**src/rtl/sonar_ping_if.sv**
```systemverilog
`default_nettype none
// +----------------------------------------------------------------------------+
// | Module   : sonar_ping_if                                                   |
// | Brief    : Control/config/result bundle between the register file, the     |
// |            receive datapath and sonar_ping_ctrl.                           |
// | Revision : 1.0 - initial release                                           |
// +----------------------------------------------------------------------------+
interface sonar_ping_if #(
    parameter int CNT_W   = 32,
    parameter int DIV_W   = 16,
    parameter int BURST_W = 8,
    parameter int DEB_W   = 4
);
    logic               start_i;
    logic               abort_i;
    logic [DIV_W-1:0]   cfg_half_i;
    logic [BURST_W-1:0] cfg_burst_i;
    logic [CNT_W-1:0]   cfg_blank_i;
    logic [CNT_W-1:0]   cfg_tmo_i;
    logic [DEB_W-1:0]   cfg_deb_i;
    logic               echo_i;
    logic               irq_clr_i;
    logic               tx_o;
    logic               dp_ce_o;
    logic               busy_o;
    logic               done_o;
    logic [CNT_W-1:0]   tof_o;
    logic               timeout_o;
    logic               irq_o;

    modport master (
        output start_i, abort_i, cfg_half_i, cfg_burst_i, cfg_blank_i,
               cfg_tmo_i, cfg_deb_i, echo_i, irq_clr_i,
        input  tx_o, dp_ce_o, busy_o, done_o, tof_o, timeout_o, irq_o
    );

    modport slave (
        input  start_i, abort_i, cfg_half_i, cfg_burst_i, cfg_blank_i,
               cfg_tmo_i, cfg_deb_i, echo_i, irq_clr_i,
        output tx_o, dp_ce_o, busy_o, done_o, tof_o, timeout_o, irq_o
    );
endinterface
`default_nettype wire

```
**src/rtl/sonar_ping_ctrl.sv**
```systemverilog
`default_nettype none
// +----------------------------------------------------------------------------+
// | Module   : sonar_ping_ctrl                                                 |
// | Brief    : Sonar measurement sequencer: TX burst, blanking, echo listen    |
// |            with debounce/timeout, time-of-flight capture.                  |
// | Revision : 1.0 - initial release                                           |
// +----------------------------------------------------------------------------+
module sonar_ping_ctrl #(
    parameter int CNT_W   = 32,
    parameter int DIV_W   = 16,
    parameter int BURST_W = 8,
    parameter int DEB_W   = 4
) (
    input  wire logic        clk,
    input  wire logic        rst_n,
    sonar_ping_if.slave      bus
);
    typedef enum logic [2:0] {
        S_IDLE   = 3'd0,
        S_TX     = 3'd1,
        S_BLANK  = 3'd2,
        S_LISTEN = 3'd3,
        S_DONE   = 3'd4
    } state_t;

    state_t             state_q;
    logic [DIV_W-1:0]   half_q;
    logic [BURST_W-1:0] burst_q;
    logic [CNT_W-1:0]   blank_q;
    logic [CNT_W-1:0]   tmo_q;
    logic [DEB_W-1:0]   deb_q;
    logic [CNT_W-1:0]   tof_cnt_q;
    logic [CNT_W-1:0]   cnt_q;
    logic [BURST_W:0]   ph_q;
    logic [DEB_W-1:0]   run_q;
    logic [CNT_W-1:0]   rec_q;
    logic               tx_q, dp_ce_q, busy_q, done_q, timeout_q, irq_q;
    logic [CNT_W-1:0]   tof_q;

    logic [CNT_W-1:0]   tof_cnt_d;
    logic [CNT_W-1:0]   cnt_d;
    logic [DEB_W-1:0]   run_d;
    logic               half_end, burst_end, blank_end, tmo_end, qual;

    assign tof_cnt_d = (tof_cnt_q == '1) ? tof_cnt_q : tof_cnt_q + CNT_W'(1);
    assign cnt_d     = cnt_q + CNT_W'(1);
    assign run_d     = run_q + DEB_W'(1);
    assign half_end  = (cnt_q == CNT_W'(half_q) - CNT_W'(1));
    assign burst_end = (ph_q == {burst_q, 1'b0} - (BURST_W+1)'(1));
    assign blank_end = (cnt_q == blank_q - CNT_W'(1));
    assign tmo_end   = (cnt_q == tmo_q - CNT_W'(1));
    assign qual      = bus.echo_i && (run_d == deb_q);

    always_ff @(posedge clk or negedge rst_n) begin
        if (!rst_n) begin
            state_q   <= S_IDLE;
            half_q    <= '0;
            burst_q   <= '0;
            blank_q   <= '0;
            tmo_q     <= '0;
            deb_q     <= '0;
            tof_cnt_q <= '0;
            cnt_q     <= '0;
            ph_q      <= '0;
            run_q     <= '0;
            rec_q     <= '0;
            tx_q      <= 1'b0;
            dp_ce_q   <= 1'b0;
            busy_q    <= 1'b0;
            done_q    <= 1'b0;
            timeout_q <= 1'b0;
            irq_q     <= 1'b0;
            tof_q     <= '0;
        end else begin
            done_q <= 1'b0;
            irq_q  <= irq_q & ~bus.irq_clr_i;
            unique case (state_q)
                S_IDLE: begin
                    if (bus.start_i && !bus.abort_i) begin
                        half_q    <= (bus.cfg_half_i == '0) ? DIV_W'(1) : bus.cfg_half_i;
                        burst_q   <= bus.cfg_burst_i;
                        blank_q   <= bus.cfg_blank_i;
                        tmo_q     <= (bus.cfg_tmo_i == '0) ? CNT_W'(1) : bus.cfg_tmo_i;
                        deb_q     <= (bus.cfg_deb_i == '0) ? DEB_W'(1) : bus.cfg_deb_i;
                        tof_cnt_q <= '0;
                        cnt_q     <= '0;
                        ph_q      <= '0;
                        run_q     <= '0;
                        busy_q    <= 1'b1;
                        if (bus.cfg_burst_i != '0) begin
                            state_q <= S_TX;
                            tx_q    <= 1'b1;
                        end else if (bus.cfg_blank_i != '0) begin
                            state_q <= S_BLANK;
                        end else begin
                            state_q <= S_LISTEN;
                            dp_ce_q <= 1'b1;
                        end
                    end
                end
                S_TX, S_BLANK, S_LISTEN: begin
                    if (bus.abort_i) begin
                        state_q <= S_IDLE;
                        tx_q    <= 1'b0;
                        dp_ce_q <= 1'b0;
                        busy_q  <= 1'b0;
                    end else begin
                        tof_cnt_q <= tof_cnt_d;
                        if (state_q == S_TX) begin
                            if (!half_end) begin
                                cnt_q <= cnt_d;
                            end else if (!burst_end) begin
                                cnt_q <= '0;
                                ph_q  <= ph_q + (BURST_W+1)'(1);
                                tx_q  <= ~tx_q;
                            end else begin
                                cnt_q <= '0;
                                tx_q  <= 1'b0;
                                if (blank_q != '0) begin
                                    state_q <= S_BLANK;
                                end else begin
                                    state_q <= S_LISTEN;
                                    dp_ce_q <= 1'b1;
                                end
                            end
                        end else if (state_q == S_BLANK) begin
                            if (blank_end) begin
                                state_q <= S_LISTEN;
                                cnt_q   <= '0;
                                dp_ce_q <= 1'b1;
                            end else begin
                                cnt_q <= cnt_d;
                            end
                        end else begin
                            run_q <= bus.echo_i ? run_d : '0;
                            if (bus.echo_i && run_q == '0) begin
                                rec_q <= tof_cnt_q;
                            end
                            // A qualifying echo on the timeout cycle still counts as a hit.
                            if (qual || tmo_end) begin
                                state_q   <= S_DONE;
                                dp_ce_q   <= 1'b0;
                                done_q    <= 1'b1;
                                irq_q     <= 1'b1;
                                timeout_q <= !qual;
                                tof_q     <= !qual ? '1 : ((run_q == '0) ? tof_cnt_q : rec_q);
                            end else begin
                                cnt_q <= cnt_d;
                            end
                        end
                    end
                end
                S_DONE: begin
                    state_q <= S_IDLE;
                    busy_q  <= 1'b0;
                    irq_q   <= 1'b1;
                end
                default: begin
                    state_q <= S_IDLE;
                    tx_q    <= 1'b0;
                    dp_ce_q <= 1'b0;
                    busy_q  <= 1'b0;
                end
            endcase
        end
    end

    assign bus.tx_o      = tx_q;
    assign bus.dp_ce_o   = dp_ce_q;
    assign bus.busy_o    = busy_q;
    assign bus.done_o    = done_q;
    assign bus.tof_o     = tof_q;
    assign bus.timeout_o = timeout_q;
    assign bus.irq_o     = irq_q;
endmodule
`default_nettype wire
```
**src/flat_wrapper.sv**
```systemverilog
// flat-port wrapper written by rule: the top's interface ports become plain ports
module sonar_ping_ctrl_flat 
#(
    parameter int CNT_W   = 32,
    parameter int DIV_W   = 16,
    parameter int BURST_W = 8,
    parameter int DEB_W   = 4
)
  (clk, rst_n, bus_start_i, bus_abort_i, bus_cfg_half_i, bus_cfg_burst_i, bus_cfg_blank_i, bus_cfg_tmo_i, bus_cfg_deb_i, bus_echo_i, bus_irq_clr_i, bus_tx_o, bus_dp_ce_o, bus_busy_o, bus_done_o, bus_tof_o, bus_timeout_o, bus_irq_o);
  sonar_ping_if #(.CNT_W(CNT_W), .DIV_W(DIV_W), .BURST_W(BURST_W), .DEB_W(DEB_W)) bus_i ();
  input  wire logic clk;
  input  wire logic rst_n;
  input wire logic [$bits(bus_i.start_i)-1:0] bus_start_i;
  input wire logic [$bits(bus_i.abort_i)-1:0] bus_abort_i;
  input wire logic [$bits(bus_i.cfg_half_i)-1:0] bus_cfg_half_i;
  input wire logic [$bits(bus_i.cfg_burst_i)-1:0] bus_cfg_burst_i;
  input wire logic [$bits(bus_i.cfg_blank_i)-1:0] bus_cfg_blank_i;
  input wire logic [$bits(bus_i.cfg_tmo_i)-1:0] bus_cfg_tmo_i;
  input wire logic [$bits(bus_i.cfg_deb_i)-1:0] bus_cfg_deb_i;
  input wire logic [$bits(bus_i.echo_i)-1:0] bus_echo_i;
  input wire logic [$bits(bus_i.irq_clr_i)-1:0] bus_irq_clr_i;
  output wire logic [$bits(bus_i.tx_o)-1:0] bus_tx_o;
  output wire logic [$bits(bus_i.dp_ce_o)-1:0] bus_dp_ce_o;
  output wire logic [$bits(bus_i.busy_o)-1:0] bus_busy_o;
  output wire logic [$bits(bus_i.done_o)-1:0] bus_done_o;
  output wire logic [$bits(bus_i.tof_o)-1:0] bus_tof_o;
  output wire logic [$bits(bus_i.timeout_o)-1:0] bus_timeout_o;
  output wire logic [$bits(bus_i.irq_o)-1:0] bus_irq_o;
  assign bus_i.start_i = bus_start_i;
  assign bus_i.abort_i = bus_abort_i;
  assign bus_i.cfg_half_i = bus_cfg_half_i;
  assign bus_i.cfg_burst_i = bus_cfg_burst_i;
  assign bus_i.cfg_blank_i = bus_cfg_blank_i;
  assign bus_i.cfg_tmo_i = bus_cfg_tmo_i;
  assign bus_i.cfg_deb_i = bus_cfg_deb_i;
  assign bus_i.echo_i = bus_echo_i;
  assign bus_i.irq_clr_i = bus_irq_clr_i;
  assign bus_tx_o = bus_i.tx_o;
  assign bus_dp_ce_o = bus_i.dp_ce_o;
  assign bus_busy_o = bus_i.busy_o;
  assign bus_done_o = bus_i.done_o;
  assign bus_tof_o = bus_i.tof_o;
  assign bus_timeout_o = bus_i.timeout_o;
  assign bus_irq_o = bus_i.irq_o;
  sonar_ping_ctrl #(.CNT_W(CNT_W), .DIV_W(DIV_W), .BURST_W(BURST_W), .DEB_W(DEB_W)) u_core (.clk(clk), .rst_n(rst_n), .bus(bus_i));
endmodule
```
**config.mk**
```make
export PLATFORM = asap7
export DESIGN_NAME = sonar_ping_ctrl_flat
export DESIGN_NICKNAME = d
export VERILOG_FILES = /design/src/rtl/sonar_ping_if.sv /design/src/rtl/sonar_ping_ctrl.sv /design/src/flat_wrapper.sv
export SDC_FILE = /design/constraint.sdc
export NUM_CORES = 1
export LEC_CHECK = 0
export BUFFER_PORTS_ARGS = -buffer_cell BUFx2_ASAP7_75t_R
export CORE_MARGIN = 2
export CORE_UTILIZATION = 60
export CORNER = BC
export CTS_CLUSTER_DIAMETER = 40
export CTS_CLUSTER_SIZE = 28
export DETAILED_ROUTE_END_ITERATION = 12
export PLACE_DENSITY = 0.92
export SLEW_MARGIN = 20
export SYNTH_ARGS = -nofsm -noshare
export SYNTH_HDL_FRONTEND = slang
export SYNTH_SLANG_ARGS = --single-unit
```
**constraint.sdc**
```tcl
# times in ps, capacitances in fF
create_clock -name clk -period 476 [get_ports clk]
set_input_delay 0 -clock clk [delete_from_list [all_inputs] [get_ports clk]]
set_output_delay 0 -clock clk [all_outputs]
set_load 5 [all_outputs]
```
==> results of run 1 <==
==> worst min-delay path, stage by stage <==
cell and delay, ps:
BUFx2 10, BUFx2 12, BUFx2 12, BUFx2 13, BUFx2 13, AO21x1 13
BUFx2 12
==> cell families after synthesis <==
logic type               synth area share, %
AO/OA/AOI/OAI                           20.0
AND/OR/NAND/NOR                         26.3
flip-flops                              39.7
buffers and inverters                   6.01
other                                 0.0189
XOR/XNOR                                7.85
adder cells (fa/ha/maj)                0.114
==> per-layer routing <==
layer  vias up  GRT usage (%)  share of wire [%]
M3        2580           29.0                 50
M4         417           3.14                 16
M5          12           4.15                6.9
M2       11000           28.6                 26
M1        7150              -                  -
M6           6              0               0.11
M7           -              0               0.17
==> flip-flops by register name, summed over array words and instances, names as in the netlist, 4 cells and up <==
signal            flops
u_core.tof_cnt_q     32
u_core.half_q        16
u_core.burst_q        8
u_core.cnt_q         32
u_core.deb_q          4
u_core.bus.tof_o     32
u_core.tmo_q         32
u_core.blank_q       32
u_core.rec_q         32
u_core.ph_q           9
u_core.run_q          4
==> what timing repair did <==
action / CTS / global route
setup buffers: 0 / 0
hold buffers: 421 / 78
endpoints found under the hold margin: 238 / 42
==> worst max path at each step <==
stage | startpoint | end | slack, ps | cells after the start
6_report | u_core.tmo_q[2] | u_core.bus.tof_o[25] | 47 | 10
5_1_grt | u_core.tmo_q[2] | u_core.bus.tof_o[18] | 44 | 10
4_1_cts | u_core.half_q[0] | u_core.ph_q[8] | 70 | 10
3_5_place_dp | u_core.blank_q[1] | u_core.cnt_q[13] | 73 | 11
3_3_place_gp | u_core.blank_q[1] | u_core.cnt_q[13] | 77 | 11
2_1_floorplan | u_core.half_q[1] | u_core.ph_q[8] | 108 | 12
==> cell type report <==
cell class                      instances  area share [%]
Tie cell                              242            3.68
Clock inverter                          1           0.122
Inverter                              133            2.02
Timing Repair Buffer                  645            16.6
Multi-Input combinational cell       1178            43.6
Sequential cell                       242            31.9
Tap cell                              144            1.46
Clock buffer                           13           0.714
==> stage by stage <==
stage               power, uW  std cells
floorplan                3450       1902
global placement         3610       2084
detailed placement       3660       2084
CTS                      4220       2519
global route             4490       2598
finish                   4410       2598
==> Yosys cell counts (all sizes together) (42+ instances only) <==
cell	n
AND3	63
OR3	54
OA21	56
NAND2	58
BUF	107
DFFASRHQN	242
OR4	42
NOR2	115
INV	133
XNOR2	77
AND4	67
AND2	112
AOI21	61
AO21	188
==> power groups by stage <==
stage,clock (uW),combinational (uW),sequential (uW)
after floorplan,0,2070,1380
after global placement,0,2080,1530
after detailed placement,0,2120,1540
after CTS,342,2360,1520
after global routing,365,2560,1570
final,351,2500,1560
==> results.tsv, run 1 <==
metric	value	unit
number of global-route vias before repair	18100	
Top Family by Delay on Critical Path	simple AND/OR/NAND/NOR gates	
Hold Path Depth	7	
Clk pwr share	8.0	%
share of layout cells above drive strength 1	41.3	%
RSZ-0062 raised after global routing	false	
Crit path largest cell delay	74	ps
DRT Wirelength	6970	microns
Hold Path Class	primary input to register	
H-tree levels	1	
startpoint of the lowest-slack hold path	bus_cfg_blank_i[19]	
pre-CTS setup slack	72.7	ps
worst-skew pair later-pin latency	74	ps
IO buf count	135	
Comb pwr share	56.7	%
DRC Markers	0	
Synth area leaders	DFFASRHQNx1 40%, AO21x1 7.1%, XNOR2x2 5.3%	
fin area	288	sq um
WP data required	528	ps
DR WL M3	3490	microns
CP Buf/Inv Count	1	
number of synthesized register bits	242	
final slew viol count	0	
global route overflow	0	
P&R area growth vs syn	24.6	%
Yosys top cell by area	DFFASRHQNx1	
drt wl/cell	2.68	microns
post-route setup slack	47.2	ps
area occupied by multi-input gates	125	sq um
Synth cell types	42	
Overall Global Routing Usage	13.4	%
Inserted Diodes	0	
crit-path most repeated cell	AND5x1	
clk_skew	11.1	ps
asr flop ratio synth	100	%
worst r2r path cells	10	
routed vias/inst	8.13	
CP Class	register to register	
crit path DAT	481	ps
switching power	1880	uW
Top FF cell, synth	DFFASRHQNx1	
Pint	2530	uW
yosys warns	1	
row count	72	
max-cap violations	0	
Seq pwr share	35.4	%
largest net degree at the start of global routing	126	
Clock Pin Slew Worst Setup and Hold Paths	25	ps
First-pass DRT Iterations	5	
fmax	2330	MHz
Synth Instances	1661	
Worst Path Max Fanout	17	
Netlist Area Pre-Place	231	sq um
initial core utilization	60.8	%
IO Pins	136	
Peak supply drop	4.93	mV
CTS buffer count	12	
commonest non-fill, non-tap cells in the layout	632 x BUFx2, 242 x DFFASRHQNx1, 242 x TIEHIx1	
Switching Share	42.6	%
DR vias	21100	
CORE AREA	380	sq um
Root Driver	BUFx4	
Final Hold Fails	0	
final antenna-violating net count	0	
crit share post-route	90.1	%
reg2reg start	u_core.tmo_q[2]	
CTS sink cnt	242	
area post-placement	249	sq um
Least-Margin Pin Slew	303	ps
Crit Reg-Reg Endpoint	u_core.bus.tof_o[25]	
worst-path cell chain	AND5x1 -> AND4x1 -> AO32x1 -> AND3x1 -> AND5x1 -> AND5x1 -> OR2x2 -> NAND2x2 -> BUFx3 -> AOI22x1	
critical path's slowest cell	AND5x1	
Lkg Pwr	0.156	uW
setup_tns	0	ps
Worst setup SP type	register	
Die Area	558	sq um
sequential cell area	91.7	sq um
Synth Area per Inst	0.139	sq um
post-detail-place hpwl	3760	microns
Final Setup Violations	0	
M4 WL	1130	microns
most common cell after layout, fill and taps aside	BUFx2	
Worst setup EP type	register	
crit path time final	429	ps
area share of the largest cell type after synthesis	39.7	%
fin util	75.7	%
Min Hold Slack	0.378	ps
Chip Width	23.6	microns
outcome	complete, no violations	
register area share after synthesis	39.7	%
CTS tree	built	
PwrDens	15300	mW/mm^2
filler instances	1419	
R2R Setup Slk	47	ps
GPL Wtd Cong	0.596	
layout net count	2552	
hold path endpoint	u_core.blank_q[19]	
initial drt markers	804	
M2 wire length	1850	microns
first-pass GRT wire length	9830	microns
max-slew headroom at the worst pin	5.46	%
CTS max path bufs	3	
die height	23.6	microns
No activity file was read; power rests on OpenSTA's default activity.
==> run 2, diff against run 1 <==
--- a/config.mk
+++ b/config.mk
@@ -5,14 +5,13 @@
 export SDC_FILE = /design/constraint.sdc
 export NUM_CORES = 1
 export LEC_CHECK = 0
-export BUFFER_PORTS_ARGS = -buffer_cell BUFx2_ASAP7_75t_R
-export CORE_MARGIN = 2
+export CORE_MARGIN = 0.75
 export CORE_UTILIZATION = 60
 export CORNER = BC
-export CTS_CLUSTER_DIAMETER = 40
 export CTS_CLUSTER_SIZE = 28
 export DETAILED_ROUTE_END_ITERATION = 12
-export PLACE_DENSITY = 0.92
+export DONT_BUFFER_PORTS = 1
+export PLACE_DENSITY = 0.89
 export SLEW_MARGIN = 20
 export SYNTH_ARGS = -nofsm -noshare
 export SYNTH_HDL_FRONTEND = slang
==> results.tsv, run 2 (synthesis results as in run 1) <==
metric	value	unit	change
post-detail-place hpwl	3410	microns	-9.1%
max-slew headroom at the worst pin	12.6	%	+7.1 points
Clock Pin Slew Worst Setup and Hold Paths	13	ps	-12 ps
Least-Margin Pin Slew	280	ps	-22.8 ps
area occupied by multi-input gates	125	sq um	unchanged
M2 wire length	1980	microns	+7.5%
Lkg Pwr	0.162	uW	+3.6%
outcome	complete, no violations		
WP data required	548	ps	+20 ps
Final Hold Fails	0		unchanged
initial drt markers	676		-16%
M4 WL	1150	microns	+2.0%
die height	21.1	microns	-11%
drt wl/cell	2.76	microns	+2.8%
CTS sink cnt	242		unchanged
routed vias/inst	8.26		+1.6%
Worst setup EP type	register		
CTS max path bufs	3		unchanged
CORE AREA	381	sq um	+0.28%
DR WL M3	3690	microns	+5.5%
first-pass GRT wire length	9110	microns	-7.3%
DRC Markers	0		unchanged
clk_skew	6.58	ps	-4.49 ps
DRT Wirelength	7350	microns	+5.5%
worst-skew pair later-pin latency	80	ps	+6 ps
max-cap violations	0		unchanged
Worst Path Max Fanout	16		-1
worst-path cell chain	AND5x2 -> AND4x1 -> BUFx3 -> AOI211x1 -> OR2x2 -> OR5x1 -> OR5x1 -> OA21x2 -> AND3x1 -> AND3x1 -> AO21x1		
post-route setup slack	42.1	ps	-5.13 ps
fmax	2300	MHz	-1.2%
share of layout cells above drive strength 1	42.8	%	+1.6 points
crit path DAT	506	ps	+25 ps
Final Setup Violations	0		unchanged
GPL Wtd Cong	0.597		+0.15%
H-tree levels	1		unchanged
CP Class	register to register		
crit share post-route	91.2	%	+1.1 points
P&R area growth vs syn	28.3	%	
Peak supply drop	5.65	mV	+15%
CTS buffer count	28		+16
Die Area	446	sq um	-20%
pre-CTS setup slack	64.4	ps	-8.35 ps
CTS tree	built		
Inserted Diodes	0		unchanged
PwrDens	17100	mW/mm^2	+12%
RSZ-0062 raised after global routing	false		
number of global-route vias before repair	17100		-5.8%
Hold Path Class	primary input to register		
Chip Width	21.1	microns	-11%
commonest non-fill, non-tap cells in the layout	667 x BUFx2, 242 x DFFASRHQNx1, 242 x TIEHIx1		
sequential cell area	91.7	sq um	unchanged
largest net degree at the start of global routing	126		unchanged
filler instances	1389		-2.1%
DR vias	22000		+4.2%
global route overflow	0		unchanged
most common cell after layout, fill and taps aside	BUFx2		
initial core utilization	60.6	%	-0.17 points
setup_tns	0	ps	unchanged
Worst setup SP type	register		
final slew viol count	0		unchanged
IO buf count	0		-100%
final antenna-violating net count	0		unchanged
critical path's slowest cell	DFFASRHQNx1		
layout net count	2599		+1.8%
Overall Global Routing Usage	15.5	%	+2.2 points
Root Driver	BUFx4		
First-pass DRT Iterations	4		-1
Final Power	5080	uW	+15%
Crit path largest cell delay	59	ps	-16 ps
row count	72		unchanged
IO Pins	136		unchanged
crit path time final	434	ps	+5.13 ps
-- run 2: power breakdown --
group          total [uW]  internal, uW  switching (uW)
Clock                 755           447             307
Combinational        2750          1500            1250
Sequential           1570          1100             474
Total                5080          3050            2030
-- run 2: path summary, 6_finish.rpt --
kind / startpoint / endpoint / slack [ps] / cells after the start
max: u_core.blank_q[1] / u_core.cnt_q[4] / 42 / 11
min: bus_start_i / u_core.tof_cnt_q[31] / 0.7 / 5
max reg2reg: u_core.blank_q[1] / u_core.cnt_q[4] / 42 / 11
min reg2reg: u_core.bus.tof_o[12] / u_core.bus.tof_o[12] / 39 / 1
max in group asynchronous: rst_n / u_core.cnt_q[24] / 360 / 10
min in group asynchronous: rst_n / u_core.blank_q[25] / 6 / 8
-- run 2: metrics by stage --
step                hold WS (ps)  cell area, sq um  cells  utilization (%)
global placement            3.03               239   1948             62.6
global route                1.48               296   2665             77.7
detailed placement         0.747               239   1948             62.6
finish                     0.691               296   2665             77.7
floorplan                  -16.9               242   1902                -
CTS                        -55.3               277   2400             72.6
-- run 2: repair_timing --
action,in CTS,in global routing
hold endpoints to repair,426,93
hold buffers,402,264
setup buffers,0,0
-- run 2: worst max-delay path, delay by kind of cell, from the launching register on --
kind | cells | cell delay, ps
AO/OA/AOI/OAI | 3 | 70
flip-flops | 1 | 59
AND/OR/NAND/NOR | 7 | 256
buffers and inverters | 1 | 32
-- run 2: layout make-up --
class,count,area share [%]
multi-input combinational,1178,42.3
sequential,242,31.0
timing repair buffer,676,16.9
tie,242,3.57
clock buffer,46,2.71
inverter,133,1.96
tap,144,1.42
clock inverter,4,0.128
-- run 2: metal layers --
layer	vias up	GRT usage, %	share of wire, %
M7	-	0.125	0.29
M6	6	0.0140	0.14
M5	14	3.40	6.8
M3	2926	33.3	50
M2	11300	35.8	27
M4	532	3.16	16
M1	7264	-	-
